File: config.mk
export PLATFORM = asap7
export DESIGN_NAME = alu_arbiter_flat
export DESIGN_NICKNAME = d
export VERILOG_FILES = /design/src/rtl/alu_arbiter_if.sv /design/src/rtl/alu_arbiter.sv /design/src/flat_wrapper.sv
export SDC_FILE = /design/constraint.sdc
export NUM_CORES = 1
export LEC_CHECK = 0
export BUFFER_PORTS_ARGS = -buffer_cell BUFx2_ASAP7_75t_R
export CELL_PAD_IN_SITES_DETAIL_PLACEMENT = 0
export CELL_PAD_IN_SITES_GLOBAL_PLACEMENT = 1
export CORE_MARGIN = 1.5
export CORE_UTILIZATION = 39
export CORNER = WC
export CTS_BUF_LIST = BUFx16f_ASAP7_75t_R
export CTS_CLUSTER_DIAMETER = 40
export DETAILED_ROUTE_END_ITERATION = 12
export HOLD_SLACK_MARGIN = 3.0
export PLACE_DENSITY_LB_ADDON = 0.1
export SLEW_MARGIN = 20
export SYNTH_ARGS = -nofsm -noshare
export SYNTH_HDL_FRONTEND = slang
export SYNTH_SLANG_ARGS = --single-unit
File: constraint.sdc
# times in ps, capacitances in fF
create_clock -name clk -period 420 [get_ports clk]
set_input_delay 21 -clock clk [delete_from_list [all_inputs] [get_ports clk]]
set_output_delay 21 -clock clk [all_outputs]
set_load 0.5 [all_outputs]
File: src/rtl/alu_arbiter_if.sv
`default_nettype none
// ------------------------------------------------------------------
// alu_arbiter_if: request, response and ALU-side signals of alu_arbiter
// Rev 1.0
// ------------------------------------------------------------------
interface alu_arbiter_if #(
   parameter int N = 8
);
   logic          req0_valid;
   logic          req0_ready;
   logic [N-1:0]  req0_a;
   logic [N-1:0]  req0_b;
   logic [2:0]    req0_op;
   logic          req1_valid;
   logic          req1_ready;
   logic [N-1:0]  req1_a;
   logic [N-1:0]  req1_b;
   logic [2:0]    req1_op;
   logic          resp_valid;
   logic          resp_ready;
   logic          resp_id;
   logic [N-1:0]  resp_result;
   logic          resp_carry;
   logic          resp_zero;
   logic [N-1:0]  alu_a;
   logic [N-1:0]  alu_b;
   logic [2:0]    alu_op;
   logic          alu_en;
   logic [N-1:0]  alu_result;
   logic          alu_carry;
   logic          alu_zero;

   // Arbiter side
   modport slave (
      input  req0_valid, req0_a, req0_b, req0_op,
      input  req1_valid, req1_a, req1_b, req1_op,
      input  resp_ready, alu_result, alu_carry, alu_zero,
      output req0_ready, req1_ready,
      output resp_valid, resp_id, resp_result, resp_carry, resp_zero,
      output alu_a, alu_b, alu_op, alu_en
   );

   // Requester / response consumer / ALU side
   modport master (
      output req0_valid, req0_a, req0_b, req0_op,
      output req1_valid, req1_a, req1_b, req1_op,
      output resp_ready, alu_result, alu_carry, alu_zero,
      input  req0_ready, req1_ready,
      input  resp_valid, resp_id, resp_result, resp_carry, resp_zero,
      input  alu_a, alu_b, alu_op, alu_en
   );
endinterface
`default_nettype wire

File: src/rtl/alu_arbiter.sv
`default_nettype none
// ------------------------------------------------------------------
// alu_arbiter: round-robin sharing of one registered ALU by two ports
// with a private carry context per port. Rev 1.0
// ------------------------------------------------------------------
module alu_arbiter #(
   parameter int N = 8
) (
   input  logic         clk,
   input  logic         rst_n,
   alu_arbiter_if.slave bus
);
   localparam logic [2:0] S_INIT    = 3'd0;
   localparam logic [2:0] S_IDLE    = 3'd1;
   localparam logic [2:0] S_RESTORE = 3'd2;
   localparam logic [2:0] S_ISSUE   = 3'd3;
   localparam logic [2:0] S_CAPT    = 3'd4;
   localparam logic [2:0] S_RESP    = 3'd5;

   localparam logic [2:0] OP_ADD    = 3'd0;
   localparam logic [2:0] OP_ADC    = 3'd1;
   localparam logic [2:0] OP_LASTC  = 3'd4;

   logic [2:0]   state_q, state_d;
   logic [N-1:0] a_q, a_d, b_q, b_d;
   logic [2:0]   op_q, op_d;
   logic         grant_q, grant_d;
   logic         last_grant_q, last_grant_d;
   logic [1:0]   saved_carry_q, saved_carry_d;
   logic         cur_carry_q, cur_carry_d;
   logic         resp_valid_q, resp_valid_d;
   logic         resp_id_q, resp_id_d;
   logic [N-1:0] resp_result_q, resp_result_d;
   logic         resp_carry_q, resp_carry_d;
   logic         resp_zero_q, resp_zero_d;

   logic         sel;
   logic         any_valid;
   logic [2:0]   sel_op;
   logic         ready0, ready1;
   logic         alu_en;
   logic [N-1:0] alu_a, alu_b;
   logic [2:0]   alu_op;

   always_comb begin
      state_d       = state_q;
      a_d           = a_q;
      b_d           = b_q;
      op_d          = op_q;
      grant_d       = grant_q;
      last_grant_d  = last_grant_q;
      saved_carry_d = saved_carry_q;
      cur_carry_d   = cur_carry_q;
      resp_valid_d  = resp_valid_q;
      resp_id_d     = resp_id_q;
      resp_result_d = resp_result_q;
      resp_carry_d  = resp_carry_q;
      resp_zero_d   = resp_zero_q;
      alu_en        = 1'b0;
      alu_a         = '0;
      alu_b         = '0;
      alu_op        = OP_ADD;

      // Contention goes to the port that did not win last time
      any_valid = bus.req0_valid | bus.req1_valid;
      sel       = (bus.req0_valid && bus.req1_valid) ? ~last_grant_q : bus.req1_valid;
      sel_op    = sel ? bus.req1_op : bus.req0_op;
      ready0    = (state_q == S_IDLE) && any_valid && !sel;
      ready1    = (state_q == S_IDLE) && any_valid && sel;

      case (state_q)
         S_INIT: begin
            alu_en  = 1'b1;
            state_d = S_IDLE;
         end
         S_IDLE: begin
            if (any_valid) begin
               grant_d      = sel;
               last_grant_d = sel;
               a_d          = sel ? bus.req1_a : bus.req0_a;
               b_d          = sel ? bus.req1_b : bus.req0_b;
               op_d         = sel_op;
               if (sel_op == OP_ADC && cur_carry_q != saved_carry_q[sel])
                  state_d = S_RESTORE;
               else
                  state_d = S_ISSUE;
            end
         end
         S_RESTORE: begin
            // 0xFF+0x01 forces carry=1, 0x00+0x00 forces carry=0
            alu_en      = 1'b1;
            alu_a       = {N{saved_carry_q[grant_q]}};
            alu_b       = {{(N-1){1'b0}}, saved_carry_q[grant_q]};
            cur_carry_d = saved_carry_q[grant_q];
            state_d     = S_ISSUE;
         end
         S_ISSUE: begin
            alu_en  = 1'b1;
            alu_a   = a_q;
            alu_b   = b_q;
            alu_op  = op_q;
            state_d = S_CAPT;
         end
         S_CAPT: begin
            resp_valid_d  = 1'b1;
            resp_id_d     = grant_q;
            resp_result_d = bus.alu_result;
            resp_carry_d  = bus.alu_carry;
            resp_zero_d   = bus.alu_zero;
            if (op_q <= OP_LASTC) begin
               cur_carry_d            = bus.alu_carry;
               saved_carry_d[grant_q] = bus.alu_carry;
            end
            state_d = S_RESP;
         end
         S_RESP: begin
            if (bus.resp_ready) begin
               resp_valid_d = 1'b0;
               state_d      = S_IDLE;
            end
         end
         default: state_d = S_INIT;
      endcase
   end

   always_ff @(posedge clk or negedge rst_n) begin
      if (!rst_n) begin
         state_q       <= S_INIT;
         a_q           <= '0;
         b_q           <= '0;
         op_q          <= 3'd0;
         grant_q       <= 1'b0;
         last_grant_q  <= 1'b1;
         saved_carry_q <= 2'b00;
         cur_carry_q   <= 1'b0;
         resp_valid_q  <= 1'b0;
         resp_id_q     <= 1'b0;
         resp_result_q <= '0;
         resp_carry_q  <= 1'b0;
         resp_zero_q   <= 1'b0;
      end else begin
         state_q       <= state_d;
         a_q           <= a_d;
         b_q           <= b_d;
         op_q          <= op_d;
         grant_q       <= grant_d;
         last_grant_q  <= last_grant_d;
         saved_carry_q <= saved_carry_d;
         cur_carry_q   <= cur_carry_d;
         resp_valid_q  <= resp_valid_d;
         resp_id_q     <= resp_id_d;
         resp_result_q <= resp_result_d;
         resp_carry_q  <= resp_carry_d;
         resp_zero_q   <= resp_zero_d;
      end
   end

   assign bus.req0_ready  = ready0;
   assign bus.req1_ready  = ready1;
   assign bus.resp_valid  = resp_valid_q;
   assign bus.resp_id     = resp_id_q;
   assign bus.resp_result = resp_result_q;
   assign bus.resp_carry  = resp_carry_q;
   assign bus.resp_zero   = resp_zero_q;
   assign bus.alu_en      = alu_en;
   assign bus.alu_a       = alu_a;
   assign bus.alu_b       = alu_b;
   assign bus.alu_op      = alu_op;
endmodule
`default_nettype wire
File: src/flat_wrapper.sv
// flat-port wrapper written by rule: the top's interface ports become plain ports
module alu_arbiter_flat 
#(
   parameter int N = 8
)
  (clk, rst_n, bus_req0_valid, bus_req0_a, bus_req0_b, bus_req0_op, bus_req1_valid, bus_req1_a, bus_req1_b, bus_req1_op, bus_resp_ready, bus_alu_result, bus_alu_carry, bus_alu_zero, bus_req0_ready, bus_req1_ready, bus_resp_valid, bus_resp_id, bus_resp_result, bus_resp_carry, bus_resp_zero, bus_alu_a, bus_alu_b, bus_alu_op, bus_alu_en);
  alu_arbiter_if #(.N(N)) bus_i ();
  input  logic clk;
  input  logic rst_n;
  input wire logic [$bits(bus_i.req0_valid)-1:0] bus_req0_valid;
  input wire logic [$bits(bus_i.req0_a)-1:0] bus_req0_a;
  input wire logic [$bits(bus_i.req0_b)-1:0] bus_req0_b;
  input wire logic [$bits(bus_i.req0_op)-1:0] bus_req0_op;
  input wire logic [$bits(bus_i.req1_valid)-1:0] bus_req1_valid;
  input wire logic [$bits(bus_i.req1_a)-1:0] bus_req1_a;
  input wire logic [$bits(bus_i.req1_b)-1:0] bus_req1_b;
  input wire logic [$bits(bus_i.req1_op)-1:0] bus_req1_op;
  input wire logic [$bits(bus_i.resp_ready)-1:0] bus_resp_ready;
  input wire logic [$bits(bus_i.alu_result)-1:0] bus_alu_result;
  input wire logic [$bits(bus_i.alu_carry)-1:0] bus_alu_carry;
  input wire logic [$bits(bus_i.alu_zero)-1:0] bus_alu_zero;
  output wire logic [$bits(bus_i.req0_ready)-1:0] bus_req0_ready;
  output wire logic [$bits(bus_i.req1_ready)-1:0] bus_req1_ready;
  output wire logic [$bits(bus_i.resp_valid)-1:0] bus_resp_valid;
  output wire logic [$bits(bus_i.resp_id)-1:0] bus_resp_id;
  output wire logic [$bits(bus_i.resp_result)-1:0] bus_resp_result;
  output wire logic [$bits(bus_i.resp_carry)-1:0] bus_resp_carry;
  output wire logic [$bits(bus_i.resp_zero)-1:0] bus_resp_zero;
  output wire logic [$bits(bus_i.alu_a)-1:0] bus_alu_a;
  output wire logic [$bits(bus_i.alu_b)-1:0] bus_alu_b;
  output wire logic [$bits(bus_i.alu_op)-1:0] bus_alu_op;
  output wire logic [$bits(bus_i.alu_en)-1:0] bus_alu_en;
  assign bus_i.req0_valid = bus_req0_valid;
  assign bus_i.req0_a = bus_req0_a;
  assign bus_i.req0_b = bus_req0_b;
  assign bus_i.req0_op = bus_req0_op;
  assign bus_i.req1_valid = bus_req1_valid;
  assign bus_i.req1_a = bus_req1_a;
  assign bus_i.req1_b = bus_req1_b;
  assign bus_i.req1_op = bus_req1_op;
  assign bus_i.resp_ready = bus_resp_ready;
  assign bus_i.alu_result = bus_alu_result;
  assign bus_i.alu_carry = bus_alu_carry;
  assign bus_i.alu_zero = bus_alu_zero;
  assign bus_req0_ready = bus_i.req0_ready;
  assign bus_req1_ready = bus_i.req1_ready;
  assign bus_resp_valid = bus_i.resp_valid;
  assign bus_resp_id = bus_i.resp_id;
  assign bus_resp_result = bus_i.resp_result;
  assign bus_resp_carry = bus_i.resp_carry;
  assign bus_resp_zero = bus_i.resp_zero;
  assign bus_alu_a = bus_i.alu_a;
  assign bus_alu_b = bus_i.alu_b;
  assign bus_alu_op = bus_i.alu_op;
  assign bus_alu_en = bus_i.alu_en;
  alu_arbiter #(.N(N)) u_core (.clk(clk), .rst_n(rst_n), .bus(bus_i));
endmodule
======== Yosys cells after proc, flatten, opt, wreduce, memory -nomap -nowiden ========
Cells that the tools add are included.
word-level totals
  bits of input ports ..................... 53
  flip-flop bits (word level) ............. 39
  output and inout port bits .............. 34
operators by class
  bitwise gates (word level) .............. 2
  reduce and logical (&&, ||, !) cells .... 16
  equality and inequality tests ........... 10
  magnitude comparators ................... 4
  mux-type cells .......................... 23
operators by type and width
  operator                                                  count
  one-hot mux 8 bit (2 select lines)                        2
  one-hot mux 3 bit (6 select lines)                        1
  two-way mux 8 bit                                         2
  two-way mux 3 bit                                         4
  two-way mux 1 bit                                         10
  AND reduction 2 bit                                       5
  == test 3 x 1 -> 1 bit, second input constant             2
  == test 3 x 2 -> 1 bit, second input constant             2
  == test 3 bit, second input constant                      2
  logical AND 1 bit                                         6
  < comparator 1 x 2 -> 1 bit, second input constant        2
  != test 2 x 1 -> 1 bit, second input constant             2
  one-hot mux 1 bit (2 select lines)                        2
  nonzero test 2 bit                                        2
  less-or-equal comparator 3 bit, second input constant     1
  zero test 3 bit                                           1
  OR reduction 3 bit                                        1
  bitwise mux 2 bit                                         1
  != test 2 bit, second input constant                      1
  demux 1 bit (select 1 bit)                                1
  greater-or-equal comparator 1 bit, second input constant  1
  zero test 1 bit                                           1
  != test 1 bit                                             1
  NOT 1 bit                                                 1
  OR 1 bit                                                  1

======== Logic depth before layout (Yosys ltp) ========
Gate-level depths: netlist (run 1).
  word-level depth ........................ 9
  gate-level depth with buffers ........... 6

======== Worst setup path before layout (run 1) ========
OpenSTA, ideal clock, no wires.
  path type ............................... reg2reg
  start point ............................. reg u_core.state_q[0]
  end point ............................... reg u_core.a_q[7]
  slack ................................... 38.8 ps
  arrival time ............................ 343.4 ps
  library setup time ...................... 37.8 ps
  stages on the path, launching flop included .. 7
  data required time ...................... 382.2 ps
  path through ............................ DFFASRHQNx1 > INVx3 > OA211x2 > AND2x4 > BUFx12f > OA211x2 > AOI21x1
on the way
  longest elaborated chain between the ends .. 2
RTL lines
  what                           RTL line            text
  from (decl)                    alu_arbiter.sv:24   logic [2:0] state_q, state_d;
  from (signal assigned)         alu_arbiter.sv:142  state_q <= state_d;
  == test 3 x 1 -> 1 bit         alu_arbiter.sv:71   case (state_q)
  AND reduction 2 bit (no line)  --
  to (signal assigned)           alu_arbiter.sv:129  a_q <= '0;
  to (signal assigned)           alu_arbiter.sv:143  a_q <= a_d;
  to (decl)                      alu_arbiter.sv:25   logic [N-1:0] a_q, a_d, b_q, b_d;
Every way passes these cells.
A chain may end at the register's enable or synchronous reset.

======== Worst setup path after layout (run 1) ========
  start point ............................. reg u_core.state_q[1]
  end point ............................... out bus_alu_a[0]
on the way
  longest elaborated chain between the ends .. 2
RTL lines
  what                                    RTL line            text
  == test 3 x 2 -> 1 bit                  alu_arbiter.sv:71
  one-hot mux 8 bit (2 select lines) (*)  alu_arbiter.sv:71
  to (decl)                               flat_wrapper.sv:29  output wire logic [$bits(bus_i.alu_a)-1:0] bus_alu_a;
Every way passes the cells marked *; elsewhere a longest branch is shown, timed or not.

==> results of run 1 <==
area by class of cell:
cell class                 instances  area share (%)
tap                               64            4.30
multi-input combinational        139            32.6
inverter                          36            3.70
timing repair buffer             101            17.2
sequential                        39            34.1
clock inverter                     3           0.437
tie                               39            3.93
clock buffer                       5            3.70
worst max-delay path, cell delays in order (launching register included):
cell and delay, ps:
DFFASRHQNx1 107, BUFx2 55, OR3x1 56, BUFx3 53, OAI21x1 23, BUFx2 31
worst paths after layout:
kind / from / end / slack, ps
worst min-delay path: rst_n / u_core.a_q[1]$_DFFE_PN0P_ / 2
min in group clk: bus_req0_a[0] / u_core.a_q[0]$_DFFE_PN0P_ / 5
worst min register to register: u_core.bus.resp_valid$_DFFE_PN0P_ / u_core.bus.resp_valid$_DFFE_PN0P_ / 84
worst max-delay path: u_core.state_q[1]$_DFFE_PN0P_ / bus_alu_a[0] / 18
max in group asynchronous: rst_n / u_core.a_q[4]$_DFFE_PN0P_ / 288
worst max register to register: u_core.state_q[2]$_DFFE_PN0P_ / u_core.bus.resp_result[1]$_DFFE_PN0P_ / 40
sequential cells by signal, summed over array words and instances, names as in the netlist:
signal                  count
u_core.grant_q              1
u_core.bus.resp_valid       1
u_core.last_grant_q         1
u_core.state_q              3
u_core.bus.resp_result      8
u_core.bus.resp_zero        1
u_core.saved_carry_q        2
u_core.a_q                  8
u_core.op_q                 3
u_core.b_q                  8
u_core.bus.resp_carry       1
u_core.bus.resp_id          1
u_core.cur_carry_q          1
metrics by stage:
| stage | cells | util [%] | hold WS (ps) | cell area (sq um) | power [uW] |
|---|---|---|---|---|---|
| 5_1_grt | 426 | 56.0 | 5.17 | 43.4 | 537 |
| 6_report | 426 | 56.0 | 2.28 | 43.4 | 515 |
| 3_5_place_dp | 414 | 53.2 | 62.9 | 41.2 | 415 |
| 4_1_cts | 425 | 55.8 | 5.01 | 43.2 | 517 |
| 2_1_floorplan | 266 | - | -21.8 | 33.4 | 355 |
| 3_3_place_gp | 414 | 53.2 | 62.6 | 41.2 | 413 |
cells in the mapped netlist:
cell and count:
AND2x2 12, AND2x4 1, AND3x1 5, AND4x1 2, AO21x1 22, AO221x1 4, AOI21x1 15, BUFx12f 1
BUFx2 10, BUFx3 2, BUFx4f 1, DFFASRHQNx1 39, INVx1 35, INVx3 1, NAND2x1 19, NAND2x2 1
NOR2x1 14, OA211x2 19, OA21x2 7, OAI21x1 12, OR2x2 1, OR3x1 2, OR4x1 1, TIEHIx1 1
XNOR2x2 1
kinds of logic (layout without fill, tap and decap cells):
family	count (synthesis)	in the layout	synth area share, %
xor+xnor	1	1	0.506
other cells	1	39	0.138
simple gates	58	59	16.5
compound gates	79	79	27.1
buf+inv	50	145	9.11
flops	39	39	46.6
power groups by stage:
stage,combinational [uW],sequential [uW],clock [uW]
after global placement,225,189,0
after global routing,242,191,104
after floorplan,170,185,0
after detailed placement,226,189,0
final,227,188,101
after CTS,227,188,101
layer usage:
layer | global-route usage [%] | vias to the layer above
M1 | - | 979
M2 | 12.1 | 1285
M3 | 11.9 | 138
M4 | 2.51 | 46
M5 | 3.50 | 0
M6 | 0 | 0
M7 | 0 | -
timing repair:
item	CTS	global route
endpoints found under the hold margin	3	0
gates resized for setup	0	4
setup endpoints to repair	0	17
hold buffers	3	0
==> flow_summary.yaml, run 1 <==
global_routing:
  grt_pass1_wl_um: 1150
  grt_max_degree: 31
  grt_pass1_vias: 2377
  grtUsageTotal_pct: 6.10
  grt_overflow: 0
logic_synthesis:
  synth_seq_area_share_pct: 46.6
  yosysUniqueCellTypes: 25
  synth_top_area_cell: "DFFASRHQNx1"
  postSynthAreaPerCell_sq_um: 0.139
  synth_warnings: 1
  synthTopCellsByArea: "DFFASRHQNx1 47%, OA211x2 7.0%, AO21x1 6.1%, AOI21x1 5.5%, NAND2x1 5.2%"
  synth-seq-cells: 39
  syn_inst: 228
  synth_top_area_share_pct: 46.6
  syn_area_sq_um: 31.7
floorplanning:
  fp.dieH_um: 12.0
  core.rowCount: 32
  coreArea_sq_um: 77.4
  start_util_pct: 40.9
  pin_count: 87
  die-area_sq_um: 144
  chipWidth_um: 12.0
routing:
  m2_length_um: 269
  wirelength_um: 713
  post-route-drc-count: 0
  drt_pass1_iterations: 4
  vias_per_cell: 5.75
  avgRoutedWirePerCell_um: 1.67
  dr.max_layer_used: "M5"
  vias: 2448
  ant_nets: 0
  m3_length_um: 323
  dr.first_iter.drc_count: 47
  wl_m4_um: 60
sta:
  min_period_ps: 402
  tightest_slew_ps: 207
  hold_viol: 0
  post-route-period-util_pct: 95.8
  rsz0062_at_grt: "no"
  fin_skew_ps: 3.33
  setup_ws_ps: 17.6
  finalSetupViolCount: 0
  slew_viol_final: 0
  max_freq_mhz: 2490
  finalSetupTns_ps: 0
  max-slew-margin-rel_pct: 35.3
critical_path:
  cp-end-kind: "output pin"
  start_kind: "flip-flop"
  crit_arrival_ps: 381
  required_ps: 399
  critPathKind: "reg2out"
  cp_max_fo: 11
  reg2reg_depth: 5
place:
  hpwl_um: 587
  io_buffers: 86
  gp_congestion: 0.494
  dp_slack_ps: 40.9
power:
  p_int_uw: 339
  p_per_area_nw_per_um2: 11900
  irDropWorstVdd_mv: 4.16
  power.leakage_uw: 0.448
  p_comb_share_pct: 44.0
  p_seq_share_pct: 36.4
  p_switching_uw: 176
  p_sw_share_pct: 34.2
  p_clk_share_pct: 19.6
hold_path:
  min_path_type: "in2async"
clock_network:
  cts_sinks: 39
  cts_tree: "built"
  post-cts-setup-buffers: 0
  cts_root_buf: "BUFx16f"
  cts_max_path_buffers: 2
  cts_max_level: 2
  clkTransAtPathRegs_ps: 15
  clk_latency_ps: 55
  cts_buffers: 5
layout:
  antenna_cells: 0
  final_common_cell: "BUFx2"
  areaGrowthSynthToFinish_pct: 36.8
  drive_gt1_share_pct: 42.5
  multiInputGateArea_sq_um: 14.1
  fillers: 465
  ff_latch_area_sq_um: 14.8
  nNetsFinal: 414
  mostFrequentLayoutCells: "97 x BUFx2, 39 x DFFASRHQNx1, 39 x TIEHIx1"
outcome:
  outcome: "finished clean"
job:
  maxCapViolations: 0
No activity file was read; power rests on OpenSTA's default activity.
==> inputs of run 2 (changes only) <==
CORE_UTILIZATION = 42   (was 39)
clock period = 478 ps   (was 420 ps; I/O delays follow)
==> run 2 against run 1 <==
  * Sequential share of layout area is 0.68 points higher
  * Highest routed layer unchanged
  * Cell count is 2.6% lower
  * Hold slack better by 3.6 ps
  * Power is 13% lower
  * Utilization is 2.8 points higher
  * Register-to-register slack better by 31 ps
==> flow_summary.yaml, run 2 (synthesis results as in run 1) <==
routing:
  avgRoutedWirePerCell_um: 1.73
  post-route-drc-count: 0
  vias: 2467
  ant_nets: 0
  drt_pass1_iterations: 2
  dr.first_iter.drc_count: 22
  wirelength_um: 717
  vias_per_cell: 5.94
place:
  dp_slack_ps: 71.2
  gp_congestion: 0.511
  io_buffers: 86
  hpwl_um: 576
hold_path:
  min_path_type: "in2reg"
sta:
  max-slew-margin-rel_pct: 31.0
  slew_viol_final: 0
  max_freq_mhz: 2230
  finalSetupTns_ps: 0
  fin_skew_ps: 3.33
  hold_viol: 0
  rsz0062_at_grt: "no"
  holdWs_ps: 5.92
  tightest_slew_ps: 221
  finalSetupViolCount: 0
  post-route-period-util_pct: 93.9
  setup_ws_ps: 29.4
  min_period_ps: 449
power:
  power.leakage_uw: 0.436
  p_per_area_nw_per_um2: 10500
  irDropWorstVdd_mv: 2.99
clock_network:
  cts_sinks: 39
  cts_tree: "built"
  hold_buffers: 0
  clk_latency_ps: 55
  cts_root_buf: "BUFx16f"
  cts_max_level: 2
  post-cts-setup-buffers: 0
  cts_buffers: 5
  cts_max_path_buffers: 2
  cts_resized: 0
  clkTransAtPathRegs_ps: 15
critical_path:
  critPathLaunch: "u_core.state_q[1]$_DFFE_PN0P_"
  critPathMaxStageDelay_ps: 130
  crit_chain: "INVx1, AND3x1, NAND2x2, OAI21x1, BUFx2"
  cp_max_fo: 10
  crit_end: "bus_alu_a[0]"
  critPathKind: "reg2out"
  required_ps: 454
  worstReg2RegStart: "u_core.state_q[0]$_DFFE_PN0P_"
  crit_arrival_ps: 425
  rrSetupSlack_ps: 71
  reg2reg_depth: 5
  cp-end-kind: "output pin"
  crit_path_top_delay_cell: "DFFASRHQNx1"
  start_kind: "flip-flop"
  rr_endpoint: "u_core.b_q[4]$_DFFE_PN0P_"
layout:
  antenna_cells: 0
  mostFrequentLayoutCells: "93 x BUFx2, 39 x DFFASRHQNx1, 39 x TIEHIx1"
  areaGrowthSynthToFinish_pct: 34.2
  nNetsFinal: 406
  drive_gt1_share_pct: 40.8
  final_common_cell: "BUFx2"
global_routing:
  grt_max_degree: 32
  grt_pass1_wl_um: 1150
  grt_pass1_vias: 2404
  grtUsageTotal_pct: 6.52
  grt_overflow: 0
floorplanning:
  coreArea_sq_um: 72.3
  start_util_pct: 43.8
  fp.dieH_um: 11.7
  chipWidth_um: 11.7
  pin_count: 87
  core.rowCount: 31
  die-area_sq_um: 137
outcome:
  outcome: "finished clean"
job:
  maxCapViolations: 0
[run 2: cell count changes in the layout (fill, tap and decap cells not counted)]
cell | previous run | this run
BUFx2 | 97 | 93
AND3x2 | 1 | 0
BUFx3 | 3 | 0
NAND2x2 | 2 | 1
INVx3 | 2 | 1
AND3x1 | 4 | 5
[run 2: critical path, delay by kind of cell, from the launching register on]
family                 cells  cell delay, ps
AOI/OAI and AO/OA          1              33
DFF                        1             130
and+or+nand+nor            2             110
buffers and inverters      2              89
[run 2: metal layers]
layer  routed length, um  vias up  GRT usage [%]  part of all wire [%]
M2                   260     1314           13.6                    36
M6                     0        0              0                     0
M1                     -      961              -                     -
M3                   318      140           12.2                    44
M4                    71       52           2.79                   9.9
M5                    66        0           3.64                   9.2
M7                     0        -              0                     0
[run 2: stage by stage]
stage               util [%]  area [sq um]  power, uW  cells
CTS                     58.8          42.5        450    415
finish                  58.8          42.5        446    415
global placement        56.4          40.8        361    408
global route            58.8          42.5        465    415
floorplan                  -          33.4        312    266
detailed placement      56.4          40.8        363    408
[run 2: how the worst min path moves through the flow]
stage,cells past startpoint,from,to
finish,2,bus_alu_carry,u_core.saved_carry_q[0]$_DFFE_PN0P_
global route,2,bus_alu_carry,u_core.saved_carry_q[0]$_DFFE_PN0P_
CTS,2,bus_alu_carry,u_core.saved_carry_q[0]$_DFFE_PN0P_
detailed placement,2,bus_alu_carry,u_core.saved_carry_q[0]$_DFFE_PN0P_
global placement,2,bus_req0_b[6],u_core.b_q[6]$_DFFE_PN0P_
floorplan,0,rst_n,u_core.last_grant_q$_DFFE_PN1P_
[run 2: area by class of cell]
type	count	area, sq um
Clock buffer	5	1.60
Clock inverter	2	0.117
Inverter	36	1.60
Tie cell	39	1.71
Sequential cell	39	14.8
Tap cell	62	1.81
Timing Repair Buffer	94	6.93
Fill cell	444	29.8
Multi-Input combinational cell	138	14.0
[run 2: power by group]
part / switching (uW) / leakage, uW / internal (uW) / total (uW)
combinational: 89.1 / 0.303 / 101 / 190
clock: 29.8 / 0.0368 / 57.1 / 86.9
sequential: 33.3 / 0.0967 / 136 / 169
